$ cat src/rtl/fifo_ptr_ctrl_if.sv
// Handshake and status bundle between the DMA FIFO pointer controller and its write/read clients.
// master drives strobes and mode; slave (the controller) returns acks, lane enables, pointers and flags.
interface fifo_ptr_ctrl_if;
    logic       flush;
    logic       byte_mode;
    logic       wr_stb;
    logic       commit;
    logic       rd_stb;
    logic       wr_ack;
    logic       rd_ack;
    logic [3:0] lane_we;
    logic [2:0] wr_ptr;
    logic [2:0] rd_ptr;
    logic [1:0] byte_ptr;
    logic [3:0] level;
    logic       full;
    logic       empty;
    logic       almost_full;
    logic       almost_empty;
    logic       partial;
    logic       ovf;
    logic       udf;

    modport master (
        output flush, byte_mode, wr_stb, commit, rd_stb,
        input  wr_ack, rd_ack, lane_we, wr_ptr, rd_ptr, byte_ptr, level,
               full, empty, almost_full, almost_empty, partial, ovf, udf
    );

    modport slave (
        input  flush, byte_mode, wr_stb, commit, rd_stb,
        output wr_ack, rd_ack, lane_we, wr_ptr, rd_ptr, byte_ptr, level,
               full, empty, almost_full, almost_empty, partial, ovf, udf
    );
endinterface

$ cat src/rtl/fifo_ptr_ctrl.sv
// Pointer/level/flag controller for an 8x32 DMA FIFO with byte packing on the write side.
// Acks and lane enables are same-cycle combinational; state and flags update next cycle; full/empty reject strobes.
module fifo_ptr_ctrl #(
    parameter logic [3:0] AF_LVL = 4'd6,
    parameter logic [3:0] AE_LVL = 4'd1
) (
    input  logic          clk,
    input  logic          rst,
    fifo_ptr_ctrl_if.slave bus
);
    logic [2:0] wr_ptr_q, rd_ptr_q;
    logic [1:0] byte_ptr_q;
    logic [3:0] level_q;
    logic       full_q, empty_q, af_q, ae_q, partial_q, ovf_q, udf_q;

    logic       clr, ebm, wr_ok, rd_ok, push;
    logic [3:0] lane_we;
    logic [3:0] level_nxt;
    logic [1:0] byte_ptr_nxt;

    always_comb begin
        clr   = rst | bus.flush;
        // A started longword must finish packed even if byte_mode drops.
        ebm   = bus.byte_mode | (byte_ptr_q != 2'd0);
        wr_ok = bus.wr_stb & ~full_q & ~clr;
        rd_ok = bus.rd_stb & ~empty_q & ~clr;

        lane_we = 4'b0000;
        if (wr_ok)
            lane_we = ebm ? (4'b1000 >> byte_ptr_q) : 4'b1111;

        push = (wr_ok & (~ebm | (byte_ptr_q == 2'd3) | bus.commit))
             | (~clr & bus.commit & (byte_ptr_q != 2'd0) & ~bus.wr_stb);

        level_nxt = level_q + {3'b000, push} - {3'b000, rd_ok};

        byte_ptr_nxt = byte_ptr_q;
        if (push)
            byte_ptr_nxt = 2'd0;
        else if (wr_ok & ebm)
            byte_ptr_nxt = byte_ptr_q + 2'd1;
    end

    always_ff @(posedge clk) begin
        if (rst || bus.flush) begin
            wr_ptr_q   <= 3'd0;
            rd_ptr_q   <= 3'd0;
            byte_ptr_q <= 2'd0;
            level_q    <= 4'd0;
            full_q     <= 1'b0;
            empty_q    <= 1'b1;
            af_q       <= (AF_LVL == 4'd0);
            ae_q       <= 1'b1;
            partial_q  <= 1'b0;
            ovf_q      <= 1'b0;
            udf_q      <= 1'b0;
        end else begin
            wr_ptr_q   <= wr_ptr_q + {2'b00, push};
            rd_ptr_q   <= rd_ptr_q + {2'b00, rd_ok};
            byte_ptr_q <= byte_ptr_nxt;
            level_q    <= level_nxt;
            full_q     <= (level_nxt == 4'd8);
            empty_q    <= (level_nxt == 4'd0);
            af_q       <= (level_nxt >= AF_LVL);
            ae_q       <= (level_nxt <= AE_LVL);
            partial_q  <= (byte_ptr_nxt != 2'd0);
            ovf_q      <= ovf_q | (bus.wr_stb & full_q);
            udf_q      <= udf_q | (bus.rd_stb & empty_q);
        end
    end

    assign bus.wr_ack       = wr_ok;
    assign bus.rd_ack       = rd_ok;
    assign bus.lane_we      = lane_we;
    assign bus.wr_ptr       = wr_ptr_q;
    assign bus.rd_ptr       = rd_ptr_q;
    assign bus.byte_ptr     = byte_ptr_q;
    assign bus.level        = level_q;
    assign bus.full         = full_q;
    assign bus.empty        = empty_q;
    assign bus.almost_full  = af_q;
    assign bus.almost_empty = ae_q;
    assign bus.partial      = partial_q;
    assign bus.ovf          = ovf_q;
    assign bus.udf          = udf_q;
endmodule

$ cat src/flat_wrapper.sv
// flat-port wrapper written by rule: the top's interface ports become plain ports
module fifo_ptr_ctrl_flat 
#(
    parameter logic [3:0] AF_LVL = 4'd6,
    parameter logic [3:0] AE_LVL = 4'd1
)
  (clk, rst, bus_flush, bus_byte_mode, bus_wr_stb, bus_commit, bus_rd_stb, bus_wr_ack, bus_rd_ack, bus_lane_we, bus_wr_ptr, bus_rd_ptr, bus_byte_ptr, bus_level, bus_full, bus_empty, bus_almost_full, bus_almost_empty, bus_partial, bus_ovf, bus_udf);
  fifo_ptr_ctrl_if bus_i ();
  input  logic clk;
  input  logic rst;
  input wire logic [$bits(bus_i.flush)-1:0] bus_flush;
  input wire logic [$bits(bus_i.byte_mode)-1:0] bus_byte_mode;
  input wire logic [$bits(bus_i.wr_stb)-1:0] bus_wr_stb;
  input wire logic [$bits(bus_i.commit)-1:0] bus_commit;
  input wire logic [$bits(bus_i.rd_stb)-1:0] bus_rd_stb;
  output wire logic [$bits(bus_i.wr_ack)-1:0] bus_wr_ack;
  output wire logic [$bits(bus_i.rd_ack)-1:0] bus_rd_ack;
  output wire logic [$bits(bus_i.lane_we)-1:0] bus_lane_we;
  output wire logic [$bits(bus_i.wr_ptr)-1:0] bus_wr_ptr;
  output wire logic [$bits(bus_i.rd_ptr)-1:0] bus_rd_ptr;
  output wire logic [$bits(bus_i.byte_ptr)-1:0] bus_byte_ptr;
  output wire logic [$bits(bus_i.level)-1:0] bus_level;
  output wire logic [$bits(bus_i.full)-1:0] bus_full;
  output wire logic [$bits(bus_i.empty)-1:0] bus_empty;
  output wire logic [$bits(bus_i.almost_full)-1:0] bus_almost_full;
  output wire logic [$bits(bus_i.almost_empty)-1:0] bus_almost_empty;
  output wire logic [$bits(bus_i.partial)-1:0] bus_partial;
  output wire logic [$bits(bus_i.ovf)-1:0] bus_ovf;
  output wire logic [$bits(bus_i.udf)-1:0] bus_udf;
  assign bus_i.flush = bus_flush;
  assign bus_i.byte_mode = bus_byte_mode;
  assign bus_i.wr_stb = bus_wr_stb;
  assign bus_i.commit = bus_commit;
  assign bus_i.rd_stb = bus_rd_stb;
  assign bus_wr_ack = bus_i.wr_ack;
  assign bus_rd_ack = bus_i.rd_ack;
  assign bus_lane_we = bus_i.lane_we;
  assign bus_wr_ptr = bus_i.wr_ptr;
  assign bus_rd_ptr = bus_i.rd_ptr;
  assign bus_byte_ptr = bus_i.byte_ptr;
  assign bus_level = bus_i.level;
  assign bus_full = bus_i.full;
  assign bus_empty = bus_i.empty;
  assign bus_almost_full = bus_i.almost_full;
  assign bus_almost_empty = bus_i.almost_empty;
  assign bus_partial = bus_i.partial;
  assign bus_ovf = bus_i.ovf;
  assign bus_udf = bus_i.udf;
  fifo_ptr_ctrl #(.AF_LVL(AF_LVL), .AE_LVL(AE_LVL)) u_core (.clk(clk), .rst(rst), .bus(bus_i));
endmodule
$ cat config.mk
export PLATFORM = ihp-sg13g2
export DESIGN_NAME = fifo_ptr_ctrl_flat
export DESIGN_NICKNAME = d
export VERILOG_FILES = /design/src/rtl/fifo_ptr_ctrl_if.sv /design/src/rtl/fifo_ptr_ctrl.sv /design/src/flat_wrapper.sv
export SDC_FILE = /design/constraint.sdc
export NUM_CORES = 1
export LEC_CHECK = 0
export ABC_AREA = 1
export BUFFER_PORTS_ARGS = -buffer_cell sg13g2_buf_2
export CAP_MARGIN = 10
export CORE_AREA = 20 20 83 86
export DETAILED_ROUTE_END_ITERATION = 7
export DIE_AREA = 0 0 103 106
export PLACE_DENSITY = 0.72
export SETUP_SLACK_MARGIN = 0.02
export SYNTH_ARGS = -nofsm -noshare
export SYNTH_HDL_FRONTEND = slang
export SYNTH_SLANG_ARGS = --single-unit
$ cat constraint.sdc
create_clock -name clk -period 2.3 [get_ports clk]
set_clock_uncertainty 0.15 [all_clocks]
set_input_delay 0.23 -clock clk [delete_from_list [all_inputs] [get_ports clk]]
set_output_delay 0.23 -clock clk [all_outputs]
set_load 0.05 [all_outputs]
$ cat ihp-sg13g2_excerpts/config.mk
# Excerpt of ihp-sg13g2/config.mk
# The design's config.mk overrides what is set with ?=.
export DONT_USE_CELLS += \
sg13g2_lgcp_1 \
sg13g2_sighold \
sg13g2_slgcp_1 \
sg13g2_dfrbp_2
export IO_PLACER_V ?= Metal2
export IO_PLACER_H ?= Metal3
export MIN_ROUTING_LAYER    ?= Metal2
export MAX_ROUTING_LAYER    ?= Metal5
$ cat ihp-sg13g2_excerpts/tech.lef
# Excerpt of ihp-sg13g2/lef/sg13g2_tech.lef
LAYER Metal2
  TYPE ROUTING ;
  DIRECTION VERTICAL ;
  PITCH 0.48 ;
  WIDTH 0.20 ;
END Metal2
LAYER Metal3
  TYPE ROUTING ;
  DIRECTION HORIZONTAL ;
  PITCH 0.42 ;
  WIDTH 0.20 ;
END Metal3
LAYER Metal4
  TYPE ROUTING ;
  DIRECTION VERTICAL ;
  PITCH 0.48 ;
  WIDTH 0.20 ;
END Metal4
LAYER Metal5
  TYPE ROUTING ;
  DIRECTION HORIZONTAL ;
  PITCH 0.42 ;
  WIDTH 0.20 ;
END Metal5
# Excerpt of ihp-sg13g2/lef/sg13g2_stdcell.lef
SITE CoreSite
  CLASS CORE ;
  SIZE 0.48 BY 3.78 ;
END CoreSite
$ cat ihp-sg13g2_excerpts/setRC.tcl
# Excerpt of ihp-sg13g2/setRC.tcl
# kohm/um and pF/um, for estimates until the routed wires are extracted.
set_layer_rc -layer Metal2 -resistance 2.53519E-03 -capacitance 1.69121E-04
set_layer_rc -layer Metal3 -resistance 1.54329E-03 -capacitance 1.82832E-04
set_layer_rc -layer Metal4 -resistance 6.31424E-04 -capacitance 1.66454E-04
set_layer_rc -layer Metal5 -resistance 6.84051E-04 -capacitance 8.57431E-05
set_wire_rc -signal -resistance 2.07259E-03 -capacitance 1.73072E-04
set_wire_rc -clock -resistance 2.48603E-03 -capacitance 1.44812E-04
$ cat ihp-sg13g2_excerpts/cells.lib
/* An excerpt, not the whole library; the values are those that the flow read. Cells: for some kinds
   of gate, the type with the most instances after synthesis of the first run. It also covers part
   of the worst setup path after synthesis of the first run. Delay tables are given for some arcs of
   that path, cut to the rows and columns near its slews and loads. Everything else is left out. */
/* ihp-sg13g2/lib/sg13g2_stdcell_typ_1p20V_25C.lib */
library (sg13g2_stdcell_typ_1p20V_25C) {
  delay_model : table_lookup;
  capacitive_load_unit (1,pf);
  leakage_power_unit : "1pW";
  time_unit : "1ns";
  voltage_unit : "1V";
  input_threshold_pct_fall : 50;
  input_threshold_pct_rise : 50;
  nom_temperature : 25;
  nom_voltage : 1.2;
  output_threshold_pct_fall : 50;
  output_threshold_pct_rise : 50;
  slew_lower_threshold_pct_fall : 20;
  slew_lower_threshold_pct_rise : 20;
  slew_upper_threshold_pct_fall : 80;
  slew_upper_threshold_pct_rise : 80;
  operating_conditions (sg13g2_stdcell_typ_1p20V_25C) {
    process : 1;
    temperature : 25;
    voltage : 1.2;
  }
  lu_table_template (TIMING_DELAY_7x7ds1) {
    variable_1 : input_net_transition;
    variable_2 : total_output_net_capacitance;
  }
  cell (sg13g2_dfrbpq_1) {
    area : 48.9888;
    cell_leakage_power : 510.516;
    pin (Q) {
      direction : "output";
      function : "IQ";
      max_capacitance : 0.3;
    }
    pin (CLK) {
      direction : "input";
      capacitance : 0.00276968;
    }
    pin (D) {
      direction : "input";
      capacitance : 0.00141962;
    }
    pin (RESET_B) {
      direction : "input";
      capacitance : 0.00508666;
    }
    ff (IQ,IQN) {
      clear : "RESET_B'";
      clocked_on : "CLK";
      next_state : "D";
    }
  }
  cell (sg13g2_inv_1) {
    area : 5.4432;
    cell_leakage_power : 63.0032;
    pin (Y) {
      direction : "output";
      function : "!(A)";
      max_capacitance : 0.3;
      timing () {
        related_pin : "A";
        timing_sense : negative_unate;
        timing_type : combinational;
        cell_fall (TIMING_DELAY_7x7ds1) {
          index_1 ("0.174, 0.3294");
          index_2 ("0.001, 0.0234");
          values ( \
            "0.0504068, 0.151895", \
            "0.0639681, 0.20284" \
          );
        }
      }
    }
    pin (A) {
      direction : "input";
      capacitance : 0.00286745;
    }
  }
  cell (sg13g2_inv_4) {
    area : 10.8864;
    pin (Y) {
      direction : "output";
      function : "!(A)";
      max_capacitance : 1.2;
      timing () {
        related_pin : "A";
        timing_sense : negative_unate;
        timing_type : combinational;
        cell_fall (TIMING_DELAY_7x7ds1) {
          index_1 ("0.174, 0.3294");
          index_2 ("0.001, 0.0936");
          values ( \
            "0.0399339, 0.151627", \
            "0.0498548, 0.202455" \
          );
        }
      }
    }
    pin (A) {
      direction : "input";
      capacitance : 0.0112211;
    }
  }
  cell (sg13g2_nand2_1) {
    area : 7.2576;
    cell_leakage_power : 81.2456;
    pin (Y) {
      direction : "output";
      function : "!(A*B)";
      max_capacitance : 0.3;
    }
    pin (A) {
      direction : "input";
      capacitance : 0.00288593;
    }
    pin (B) {
      direction : "input";
      capacitance : 0.00297812;
    }
  }
  cell (sg13g2_nor2_2) {
    area : 10.8864;
    pin (Y) {
      direction : "output";
      function : "!(A+B)";
      max_capacitance : 0.3;
      timing () {
        related_pin : "A";
        timing_sense : negative_unate;
        timing_type : combinational;
        cell_rise (TIMING_DELAY_7x7ds1) {
          index_1 ("0.0186, 0.0966, 0.174");
          index_2 ("0.0234, 0.039, 0.0648");
          values ( \
            "0.106203, 0.15156, 0.226241", \
            "0.136898, 0.183051, 0.258155", \
            "0.16073, 0.209575, 0.286174" \
          );
        }
      }
    }
    pin (A) {
      direction : "input";
      capacitance : 0.00580332;
    }
    pin (B) {
      direction : "input";
      capacitance : 0.00560432;
    }
  }
  cell (sg13g2_nor3_1) {
    area : 9.072;
    pin (Y) {
      direction : "output";
      function : "!(A+B+C)";
      max_capacitance : 0.3;
      timing () {
        related_pin : "C";
        timing_sense : negative_unate;
        timing_type : combinational;
        cell_rise (TIMING_DELAY_7x7ds1) {
          index_1 ("0.0186, 0.0966");
          index_2 ("0.0234, 0.039, 0.0648");
          values ( \
            "0.255903, 0.392517, 0.618077", \
            "0.28532, 0.42247, 0.648649" \
          );
        }
      }
    }
    pin (A) {
      direction : "input";
      capacitance : 0.00301098;
    }
    pin (B) {
      direction : "input";
      capacitance : 0.00302226;
    }
    pin (C) {
      direction : "input";
      capacitance : 0.00289876;
    }
  }
}
* Word level (Yosys, flattened, before mapping)
Index checks and enable logic that the tools add are counted.
Cells by class: add/subtract/negate cells 5, order comparisons 2, equality and inequality tests 2, shift-type cells 1, muxes and demuxes 4, bitwise operators 23, reduce and logical (&&, ||, !) cells 4
Operators with widths (count):
- $and A1 B1 Y1 | 11
- $mux W4 | 2
- $or A1 B1 Y1 | 7
- $add A3 B1 Y3 | 2
- $not A1 Y1 | 5
- $add A4 B1 Y4 | 1
- $eq A4 B4 Y1 const B | 1
- $ge A4 B3 Y1 const B | 1
- $le A4 B1 Y1 const B | 1
- $logic_not A4 Y1 | 1
- $mux W2 | 2
- $reduce_bool A2 Y1 | 2
- $shr A4 B2 Y4 const A | 1
- $sub A4 B1 Y4 | 1
- $add A2 B1 Y2 const B | 1
- $eq A2 B2 Y1 const B | 1
- $logic_or A1 B1 Y1 | 1
Storage, ports and cells: register bits 19, input bits 7, output and inout bits 25, logic and storage cells 52

* Longest topological paths before layout
Gate-level depths: netlist of the first run.
depth after elaboration 10, mapped depth 13, mapped depth without buffers 13

* Worst setup path after synthesis of the first run
Ideal clock, no wire load.
kind input to output, start in rst, end out bus_lane_we[2], data arrival time 1306 ps, data required time 1920 ps, path slack 614 ps, stages on the path 5, buffers on the path 0, cells stage by stage nor2_2 -> inv_4 -> nor2_2 -> inv_1 -> nor3_1
On the way: word-level cells in the longest chain between the ends 4
Ends and longest elaborated chain:
- start, declared | line flat_wrapper.sv:10 | input logic rst;
- $or A1 B1 Y1 | line fifo_ptr_ctrl.sv:22 | clr = rst | bus.flush;
- $not A1 Y1 | line fifo_ptr_ctrl.sv:25 | wr_ok = bus.wr_stb & ~full_q & ~clr;
- $and A1 B1 Y1 | line fifo_ptr_ctrl.sv:25
- net bus_wr_ack | line flat_wrapper.sv:16 | output wire logic [$bits(bus_i.wr_ack)-1:0] bus_wr_ack;
- $mux W4 | line fifo_ptr_ctrl.sv:29 | if (wr_ok)
- end, declared | line flat_wrapper.sv:18 | output wire logic [$bits(bus_i.lane_we)-1:0] bus_lane_we;
The timed path passes the listed nets, and every way through them passes these cells.

* Final worst setup path of the first run
start reg u_core.empty_q (netlist: u_core.bus.empty), end reg u_core.full_q (netlist: u_core.bus.full)
On the way: word-level cells in the longest chain between the ends 5
Ends and longest elaborated chain:
- start, declared | line fifo_ptr_ctrl.sv:14 | logic full_q, empty_q, af_q, ae_q, partial_q, ovf_q, udf_q;
- start signal, assigned | line fifo_ptr_ctrl.sv:63 | empty_q <= (level_nxt == 4'd0);
- $not A1 Y1 | line fifo_ptr_ctrl.sv:26 | rd_ok = bus.rd_stb & ~empty_q & ~clr;
- $and A1 B1 Y1 (2 in a row) | line fifo_ptr_ctrl.sv:26
- $sub A4 B1 Y4 | line fifo_ptr_ctrl.sv:35 | level_nxt = level_q + {3'b000, push} - {3'b000, rd_ok};
- $eq A4 B4 Y1 | line fifo_ptr_ctrl.sv:62 | full_q <= (level_nxt == 4'd8);
- end signal, assigned | line fifo_ptr_ctrl.sv:62
- end, declared | line fifo_ptr_ctrl.sv:14
Every way passes these cells. A chain may end at the register's enable or synchronous reset.

* Use of the excerpt's cells after synthesis of the first run
Instances and area:
- nand2_1 | count 24, area of all instances 174.2 um^2
- inv_1 | count 20, area of all instances 108.9 um^2
- dfrbpq_1 | count 19, area of all instances 930.8 um^2
- nor3_1 | count 10, area of all instances 90.7 um^2
- nor2_2 | count 3, area of all instances 32.7 um^2
- inv_4 | count 1, area of all instances 10.9 um^2
- types not in the excerpt (14) | count 50, area of all instances 462.7 um^2
- all cells | count 127, area of all instances 1810.8 um^2

* Cell delays on the worst setup path before layout of the first run
Ideal clock, no wire load.
Start of the path: kind input to output, arrival at the input port 0.2300 ns
Arc by arc:
- nor2_2 | arc A to Y, edge in and out fall to rise, slew at the input 0.0000 ns, load 0.0396 pF, arc delay 0.1456 ns, arrival at the output 0.3756 ns
- inv_4 | arc A to Y, edge in and out rise to fall, slew at the input 0.1776 ns, load 0.0203 pF, arc delay 0.0636 ns, arrival at the output 0.4393 ns
- nor2_2 | arc A to Y, edge in and out fall to rise, slew at the input 0.0465 ns, load 0.0586 pF, arc delay 0.2197 ns, arrival at the output 0.6590 ns
- inv_1 | arc A to Y, edge in and out rise to fall, slew at the input 0.2556 ns, load 0.0142 pF, arc delay 0.1288 ns, arrival at the output 0.7877 ns
- nor3_1 | arc C to Y, edge in and out fall to rise, slew at the input 0.0937 ns, load 0.0500 pF, arc delay 0.5178 ns, arrival at the output 1.3055 ns
End of the path: data arrival time 1.3055 ns, data required time 1.9200 ns, path slack 0.6145 ns

==> flow_summary_export.csv, run 1 <==
group,metric,value,unit
yosys,ys_warn_count,1,
pwr,p_seq_share,73.5,%
critical_path,cp-start-kind,"flop",
drt,routed_via_density,4.98,
timing,finalSetupTns,0,ns
drt,wl_per_cell,18.7,um
drt,drc,0,
critical_path,cp.arrival,1.46,ns
clock_tree,h-tree-depth,2,
timing,worst_pin_slew,0.182,ns
global_routing,grt_max_degree,9,
pwr,power_switching,0.000103,W
job,cap_violations,0,
clock_tree,post_cts.repair.setup_buffers,0,
finish,synthToLayoutAreaGrowth,26.4,%
timing,fmax,0.648,GHz
global_routing,antenna_found_initial,0,
critical_path,crit_type,"reg -> reg",
global_routing,grt_pass1_vias,969,
global_routing,track_usage,4.82,%
yosys,synth-main-ff-cell,"dfrbpq_1",
floorplan,start_util,48.0,%
finish,diodes,0,
finish,nets,192,
floorplan,pin_count,32,
pwr,leakagePower,98.3,nW
finish,final_layout_size_suffix_gt1_share,24.5,%
clock_tree,cts.path.max_buffers,2,
yosys,yosysUniqueCellTypes,20,
timing,drv_fanout,0,
yosys,netlist_area,1810,um2
min_path,hp-class,"in -> reg",
timing,drv_slew,0,
yosys,ys_top_cells_by_count,"nand2_1 (24), inv_1 (20), dfrbpq_1 (19)",
yosys,synth.area.top_cells,"dfrbpq_1 (51%), nand2_1 (9.6%), nor2_1 (6.8%), inv_1 (6.0%), nor3_1 (5.0%)",
finish,multi_input_area,746,um2
pwr,power.internal,0.000502,W
critical_path,rr_startpoint,"u_core.bus.empty",
clock_tree,cts_resized,0,
clock_tree,cts_root_buf,"buf_2",
floorplan,num_rows,16,
critical_path,crit_start,"u_core.bus.empty",
min_path,hp-start,"bus_rd_stb",
clock_tree,clk_pin_slew,0.06,ns
pwr,ir_drop,1910,uV
yosys,synth.most_common_cell,"nand2_1",
yosys,synth_top_area_cell,"dfrbpq_1",
yosys,synthCells,127,
run_status,status,"finished, final reports clean",
clock_tree,clk_latency,0.19,ns
global_routing,grt_pass1_wl,5710,um
critical_path,cp-end-kind,"flop",
drt,first_pass_iters,4,
drt,wirelength,3450,um
finish,final_core_util,60.6,%
clock_tree,hold_buffers,0,
finish,seqCellArea,931,um2
timing,finalHoldViolCount,0,
timing,finalCritPeriodShare,67.1,%
pwr,power.density,264,nW/um2
floorplan,dieArea,10900,um2
pwr,switching_share,17.1,%
timing,period_minus_slack,1.54,ns
timing,relSlewSlack,92.7,%
clock_tree,cts_num_sinks,19,
place,hpwl,2880,um
clock_tree,cts_tree,"done",
floorplan,core_area,3770,um2
drt,drtAntennaViolNets,0,
drt,vias,917,
floorplan,die_w,103,um
global_routing,grt.overflow.total,0,
critical_path,required,2.22,ns
yosys,yosysTopAreaCellShare,51.4,%
clock_tree,numCtsBuffers,5,
floorplan,die_h,106,um
yosys,synth.avg_cell_area,14.3,um2
pwr,clkPwrFrac,19.2,%
pwr,pwr-share-comb,7.3,%
timing,final-setup-viol-count,0,
floorplan,taps,0,
timing,rsz0062_at_grt,"false",
finish,filler_cell_count,229,
yosys,ys_ff_latch,19,
place,place_congestion,0.523,
yosys,ys_seq_area_share,51.4,%
place,port_buffers,31,
drt,detail_route.iter0.violations,41,
critical_path,crit_fanout,4,
-- state kept, by name, indices dropped and copies added (netlist names) --
signal                   count
u_core.bus.wr_ptr            3
u_core.bus.level             4
u_core.bus.ovf               1
u_core.bus.almost_empty      1
u_core.bus.rd_ptr            3
u_core.bus.almost_full       1
u_core.bus.empty             1
u_core.bus.partial           1
u_core.bus.full              1
u_core.bus.byte_ptr          2
u_core.bus.udf               1
-- cells in the final DEF, fill, tap and decap left out --
cell type / count
o21ai_1: 3
nor3_1: 10
nand2b_1: 2
buf_2: 36
xnor2_1: 2
nand3_1: 7
nor2_1: 17
dfrbpq_1: 19
nor2_2: 3
nand3b_1: 1
tiehi: 19
nor2b_1: 2
nand2_1: 24
nor2b_2: 2
inv_4: 1
buf_1: 3
nand4_1: 3
a21oi_1: 4
nand2_2: 3
inv_1: 21
xor2_1: 2
-- final cells by class --
| class | count | share of cell area (%) |
|---|---|---|
| tie cells | 19 | 6.03 |
| multi-input cells | 85 | 32.6 |
| inverters | 21 | 5.23 |
| clock buffers | 5 | 1.98 |
| clock inverters | 1 | 0.238 |
| flip-flops and latches | 19 | 40.7 |
| repair buffers | 34 | 13.2 |
-- cell families after synthesis --
kind of cell / count (synthesis) / share of synthesized area, %
flops: 19 / 51.4
xor+xnor: 4 / 3.21
compound gates: 7 / 3.51
buf+inv: 22 / 7.01
other cells: 1 / 0.401
simple gates: 74 / 34.5
-- final timing paths --
check | endpoint | slack [ns] | cells after the start
max | u_core.bus.full | 0.76 | 8
min | u_core.bus.udf | 0.08 | 3
max reg2reg | u_core.bus.full | 0.76 | 8
min reg2reg | u_core.bus.udf | 0.15 | 2
-- power by group through the flow --
stage	logic, W	clock network, W	registers, W
finish	0.0000442	0.000116	0.000445
global route	0.0000488	0.000136	0.000443
CTS	0.0000440	0.000120	0.000445
detailed placement	0.0000438	0	0.000452
global placement	0.0000432	0	0.000452
floorplan	0.0000247	0	0.000458
-- per-layer routing --
metal	track usage (%)	up-vias	wire [um]
Metal4	0	0	41
Metal2	12.1	403	1860
Metal5	0	-	0
Metal1	-	506	-
Metal3	7.80	8	1550
-- stage by stage --
stage	power, W	std cells	cell area [um2]	hold WS [ns]	setup slack [ns]
6_report	0.000605	184	2290	0.0788	0.758
5_1_grt	0.000629	184	2290	0.0606	0.603
4_1_cts	0.000608	184	2290	0.0724	0.765
3_5_place_dp	0.000496	178	2240	0.145	0.672
3_3_place_gp	0.000496	178	2240	0.130	0.709
2_1_floorplan	0.000482	145	1940	0.199	0.614
-- worst max-delay path, stage by stage (launching register included) --
cell,delay [ns]
dfrbpq_1,0.20
nor2_1,0.14
nand4_1,0.20
nand2_1,0.14
nand4_1,0.17
nand3_1,0.08
nand2_1,0.13
nor2_2,0.09
nor2b_2,0.11
Note: power is estimated with default switching activity, not from simulation.
==> run 2, diff against run 1 <==
--- a/config.mk
+++ b/config.mk
@@ -8,10 +8,10 @@
 export ABC_AREA = 1
 export BUFFER_PORTS_ARGS = -buffer_cell sg13g2_buf_2
 export CAP_MARGIN = 10
-export CORE_AREA = 20 20 83 86
+export CORE_MARGIN = 20
+export CORE_UTILIZATION = 46
 export DETAILED_ROUTE_END_ITERATION = 7
-export DIE_AREA = 0 0 103 106
-export PLACE_DENSITY = 0.72
+export PLACE_DENSITY = 0.74
 export SETUP_SLACK_MARGIN = 0.02
 export SYNTH_ARGS = -nofsm -noshare
 export SYNTH_HDL_FRONTEND = slang
==> constraint.sdc (replaced) <==
create_clock -name clk -period 1.25 [get_ports clk]
set_clock_uncertainty 0.15 [all_clocks]
set_input_delay 0.125 -clock clk [delete_from_list [all_inputs] [get_ports clk]]
set_output_delay 0.125 -clock clk [all_outputs]
set_load 0.05 [all_outputs]
==> flow_summary_export.csv, run 2 (synthesized netlist as in run 1, its figures left out) <==
group,metric,value,unit
floorplan,pin_count,32,
floorplan,die_h,103,um
drt,wl_metal2,2570,um
pwr,switching_share,18.0,%
pwr,p_seq_share,71.0,%
pwr,leakagePower,68.3,nW
timing,drv_fanout,0,
drt,drtAntennaViolNets,0,
pwr,power_switching,0.000208,W
global_routing,antenna_found_initial,0,
place,port_buffers,31,
clock_tree,clk_latency,0.21,ns
clock_tree,numCtsBuffers,5,
min_path,hp-class,"in -> reg",
clock_tree,hold_buffers,0,
timing,finalCritPeriodShare,109,%
critical_path,ff2ff_path_depth,10,
timing,finalHoldViolCount,0,
min_path,holdPathEnd,"u_core.bus.ovf",
drt,routed_via_density,4.70,
run_status,violations,"setup timing",
drt,metal3WireLength,1370,um
pwr,clkPwrFrac,19.9,%
clock_tree,cts_num_sinks,19,
clock_tree,clk_pin_slew,0.07,ns
job,cap_violations,0,
critical_path,reg2reg_to,"u_core.bus.full",
timing,worst_pin_slew,0.187,ns
min_path,hold_depth,4,
drt,drc,0,
floorplan,taps,0,
floorplan,dieArea,10600,um2
pwr,pwr-share-comb,9.1,%
finish,mostFrequentLayoutCell,"buf_1",
drt,first_pass_iters,4,
pwr,power.density,430,nW/um2
critical_path,required,1.18,ns
finish,nets,226,
critical_path,cp_slowest_cell,"dfrbpq_2",
drt,dr_wl_metal4,236,um
critical_path,slowest_delay,0.21,ns
timing,worst_slack,-0.117,ns
critical_path,cp-end-kind,"flop",
timing,relSlewSlack,92.5,%
critical_path,path_cells,"nand2b_1, nor2_2, nand2_2, nand3_1, buf_1, nand4_1, nand3_1, nand2_2, nor2_2, nor2b_2",
clock_tree,h-tree-depth,2,
place,place_congestion,0.492,
timing,rsz0062_at_grt,"true",
finish,synthToLayoutAreaGrowth,48.2,%
pwr,ir_drop,4980,uV
drt,vias,1030,
global_routing,grt.overflow.total,0,
pwr,power.internal,0.000945,W
clock_tree,cts.path.max_buffers,2,
finish,largest_reg_flops,4,
run_status,status,"complete, but fails checks",
floorplan,core_area,3540,um2
place,hpwl,3230,um
critical_path,rr_startpoint,"u_core.bus.full",
floorplan,die_w,103,um
global_routing,grt_max_degree,7,
critical_path,reg2reg_slack,-0.12,ns
drt,wirelength,4180,um
finish,final_layout_size_suffix_gt1_share,31.1,%
timing,period_minus_slack,1.37,ns
global_routing,track_usage,5.71,%
critical_path,cp-start-kind,"flop",
critical_path,crit_fanout,4,
floorplan,start_util,51.2,%
finish,diodes,0,
min_path,hp-start,"bus_wr_stb",
critical_path,crit_start,"u_core.bus.full",
finish,layout.cells.most_common_list,"buf_1 (37), buf_2 (33), tiehi (19)",
critical_path,crit_type,"reg -> reg",
floorplan,num_rows,15,
timing,drv_slew,0,
clock_tree,cts_tree,"done",
critical_path,cp.arrival,1.29,ns
global_routing,grt_pass1_wl,6470,um
timing,finalSetupTns,-0.612,ns
timing,fmax,0.732,GHz
clock_tree,cts_root_buf,"buf_2",
global_routing,grt_pass1_vias,992,
drt,wl_per_cell,19.1,um
finish,final_core_util,75.8,%
drt,detail_route.iter0.violations,58,
timing,final-setup-viol-count,9,
[run 2: cell count changes in the layout (fill, tap and decap cells not counted), sizes merged]
cell	before	now
buf	39	74
[run 2: per-stage QoR]
stage | instances | power [W] | setup WS (ns) | hold slack, ns | area (um2)
after floorplan | 145 | 0.000888 | -0.256 | 0.0936 | 1950
after CTS | 219 | 0.00115 | -0.0833 | 0.0256 | 2650
after global placement | 206 | 0.000919 | -0.171 | 0.129 | 2450
after detailed placement | 206 | 0.000921 | -0.220 | 0.141 | 2450
after global routing | 219 | 0.00119 | -0.224 | 0.0206 | 2680
final | 219 | 0.00115 | -0.117 | 0.0275 | 2680
[run 2: cell type report]
cell class                      count  area (um2)
Fill cell                         175         855
Sequential cell                    19         934
Clock buffer                        6        52.6
Timing Repair Buffer               68         610
Tie cell                           19         138
Multi-Input combinational cell     85         811
Clock inverter                      1        5.44
Inverter                           21         132
[run 2: metal layers]
layer / global-route usage, % / vias up / share of wire [%]
Metal1: - / 578 / -
Metal2: 17.4 / 417 / 61
Metal3: 6.91 / 35 / 33
Metal4: 0 / 0 / 5.7
Metal5: 0 / - / 0
[run 2: worst max-delay path: cells and delay by family (launching register included)]
family / cells / cell delay [ns]
buf+inv: 1 / 0.08
flops: 1 / 0.21
simple gates: 9 / 0.83
[run 2: power groups by stage]
stage                     Clock [W]  Combinational, W  Sequential (W)
after floorplan                   0         0.0000451        0.000843
after global placement            0         0.0000867        0.000832
after detailed placement          0         0.0000890        0.000832
after CTS                  0.000233         0.0000997        0.000818
after global routing       0.000258          0.000115        0.000816
final                      0.000230          0.000105        0.000818
[run 2: what timing repair did]
item	CTS	global route
setup endpoints to repair	13	19
gates cloned	0	0
gates resized for setup	20	9
endpoints found under the hold margin	0	0
setup buffers	7	4
pin swaps	7	6
[run 2: how the worst max path moves through the flow]
stage / end / cells after the start
final: u_core.bus.full / 10
after global routing: u_core.bus.almost_empty / 11
after CTS: u_core.bus.empty / 11
after detailed placement: u_core.bus.wr_ptr[2] / 13
after global placement: u_core.bus.empty / 12
after floorplan: u_core.bus.full / 10
==> run 3, diff against run 2 <==
--- a/config.mk
+++ b/config.mk
@@ -6,12 +6,13 @@
 export NUM_CORES = 1
 export LEC_CHECK = 0
 export ABC_AREA = 1
-export BUFFER_PORTS_ARGS = -buffer_cell sg13g2_buf_2
 export CAP_MARGIN = 10
-export CORE_MARGIN = 20
-export CORE_UTILIZATION = 46
+export CORE_AREA = 20 20 83 86
+export CTS_BUF_LIST = sg13g2_buf_8 sg13g2_buf_16
 export DETAILED_ROUTE_END_ITERATION = 7
-export PLACE_DENSITY = 0.74
+export DIE_AREA = 0 0 103 106
+export DONT_BUFFER_PORTS = 1
+export PLACE_DENSITY = 0.65
 export SETUP_SLACK_MARGIN = 0.02
 export SYNTH_ARGS = -nofsm -noshare
 export SYNTH_HDL_FRONTEND = slang
==> flow_summary_export.csv, run 3 (synthesized netlist as in run 1, its figures left out) <==
group,metric,value,unit
timing,finalHoldViolCount,0,
pwr,power.internal,0.00116,W
floorplan,num_rows,16,
drt,routed_via_density,4.63,
critical_path,cp-end-kind,"flop",
floorplan,taps,0,
drt,top_layer_used,"Metal4",
floorplan,pin_count,32,
clock_tree,clk_latency,0.14,ns
timing,worst_slack,-0.0776,ns
timing,final-setup-viol-count,8,
place,place_congestion,0.514,
clock_tree,cts_root_buf,"buf_8",
clock_tree,numCtsBuffers,5,
drt,wl_per_cell,18.0,um
finish,layout.cells.most_common_list,"buf_1 (43), tiehi (19), inv_1 (18)",
floorplan,dieArea,10900,um2
pwr,power,0.00139,W
place,dp.cells,189,
pwr,power_switching,0.000231,W
global_routing,grt_pass1_vias,1021,
critical_path,cp.arrival,1.19,ns
finish,final_core_util,71.7,%
floorplan,core_area,3770,um2
clock_tree,cts_tree,"done",
min_path,hp-start,"bus_wr_stb",
pwr,leakagePower,80.6,nW
global_routing,track_usage,5.35,%
run_status,violations,"setup timing",
critical_path,rr_startpoint,"u_core.bus.full",
global_routing,grt.overflow.total,0,
critical_path,cp_slowest_cell,"dfrbpq_2",
finish,mostFrequentLayoutCell,"buf_1",
global_routing,grt_max_degree,7,
drt,wl_metal2,2230,um
finish,diodes,0,
clock_tree,h-tree-depth,2,
min_path,hp-class,"in -> reg",
timing,period_minus_slack,1.33,ns
job,cap_violations,0,
drt,wirelength,3760,um
timing,drv_slew,0,
pwr,power.density,514,nW/um2
pwr,clkPwrFrac,33.7,%
critical_path,path_cells,"nand2b_1, nor2_2, nand2_2, nand3_1, nand2_2, buf_2, buf_2, inv_2, nand2_2, inv_2, nand2_2, inv_2, nor2_1, nor3_2",
pwr,switching_share,16.6,%
drt,metal3WireLength,1480,um
finish,nets,215,
run_status,status,"complete, but fails checks",
place,dpl_worst_slack,-0.174,ns
timing,finalCritPeriodShare,106,%
floorplan,start_util,48.0,%
critical_path,required,1.11,ns
pwr,p_seq_share,59.8,%
finish,filler_cell_count,204,
finish,final_cells,209,
clock_tree,cts_num_sinks,19,
global_routing,grt_pass1_wl,6240,um
finish,synthToLayoutAreaGrowth,49.5,%
critical_path,cp-start-kind,"flop",
critical_path,crit_start,"u_core.bus.full",
clock_tree,clk_pin_slew,0.03,ns
global_routing,antenna_found_initial,0,
place,hpwl,3020,um
drt,vias,968,
place,port_buffers,0,
timing,relSlewSlack,89.9,%
pwr,pwr-share-comb,6.6,%
drt,first_pass_iters,4,
critical_path,crit_type,"reg -> reg",
drt,drtAntennaViolNets,0,
pwr,ir_drop,5960,uV
critical_path,crit_fanout,4,
timing,worst_pin_slew,0.253,ns
finish,final_layout_size_suffix_gt1_share,26.3,%
floorplan,die_h,106,um
clock_tree,cts.path.max_buffers,2,
drt,dr_wl_metal4,50,um
critical_path,slowest_delay,0.19,ns
timing,rsz0062_at_grt,"true",
drt,drc,0,
finish,largest_reg_flops,4,
timing,fmax,0.753,GHz
drt,detail_route.iter0.violations,36,
floorplan,die_w,103,um
critical_path,reg2reg_slack,-0.08,ns
timing,drv_fanout,0,
critical_path,cp_common_cell,"nand2_2",
run 3: cell types whose count changed in the layout (fill, tap and decap cells not counted), moves of 3 or more:
cell / before / now
buf_2: 33 / 8
nor3_1: 7 / 4
buf_8: 4 / 10
nor3_2: 3 / 6
buf_1: 37 / 43
run 3: cell type report:
cell class                      count  area (um2)  area share [%]
Multi-Input combinational cell     85         838            31.0
Clock buffer                        5         118            4.36
Sequential cell                    19         938            34.7
Clock inverter                      3        16.3           0.603
Inverter                           21         140            5.16
Tie cell                           19         138            5.09
Timing Repair Buffer               57         519            19.2
run 3: metal layers:
metal / GRT usage (%) / vias to the layer above
Metal1: - / 559
Metal2: 14.8 / 403
Metal3: 7.70 / 6
Metal4: 0 / 0
Metal5: 0 / -
run 3: critical path, delay by kind of cell (launching register included):
family / cells / cell delay [ns]
DFF: 1 / 0.19
buffers and inverters: 5 / 0.27
and+or+nand+nor: 9 / 0.58
run 3: power by group through the flow:
stage	Clock [W]	Combinational, W	Sequential, W
floorplan	0	0.0000451	0.000843
CTS	0.000477	0.0000861	0.000831
global route	0.000508	0.000101	0.000831
detailed placement	0	0.0000746	0.000838
global placement	0	0.0000728	0.000838
finish	0.000468	0.0000916	0.000832
run 3: path summary, 6_finish.rpt:
path,to,depth (start not counted)
max,u_core.bus.wr_ptr[2],14
min,u_core.bus.ovf,3
max reg2reg,u_core.bus.wr_ptr[2],14
min reg2reg,u_core.bus.rd_ptr[1],2
run 3: what timing repair did:
action,4_1_cts,5_1_grt
hold endpoints to repair,1,0
pin swaps,12,9
setup buffers,11,5
endpoints found under the setup margin,16,17
gates resized for setup,22,16
hold buffers,1,0
run 3: through the flow:
step / setup TNS (ns) / hold WS [ns] / instance area, um2
floorplan: -2.29 / 0.0936 / 1950
global placement: -0.481 / 0.101 / 2320
detailed placement: -1.15 / 0.108 / 2320
CTS: -0.333 / 0.0196 / 2650
global route: -1.71 / 0.0387 / 2710
finish: -0.419 / 0.0288 / 2710
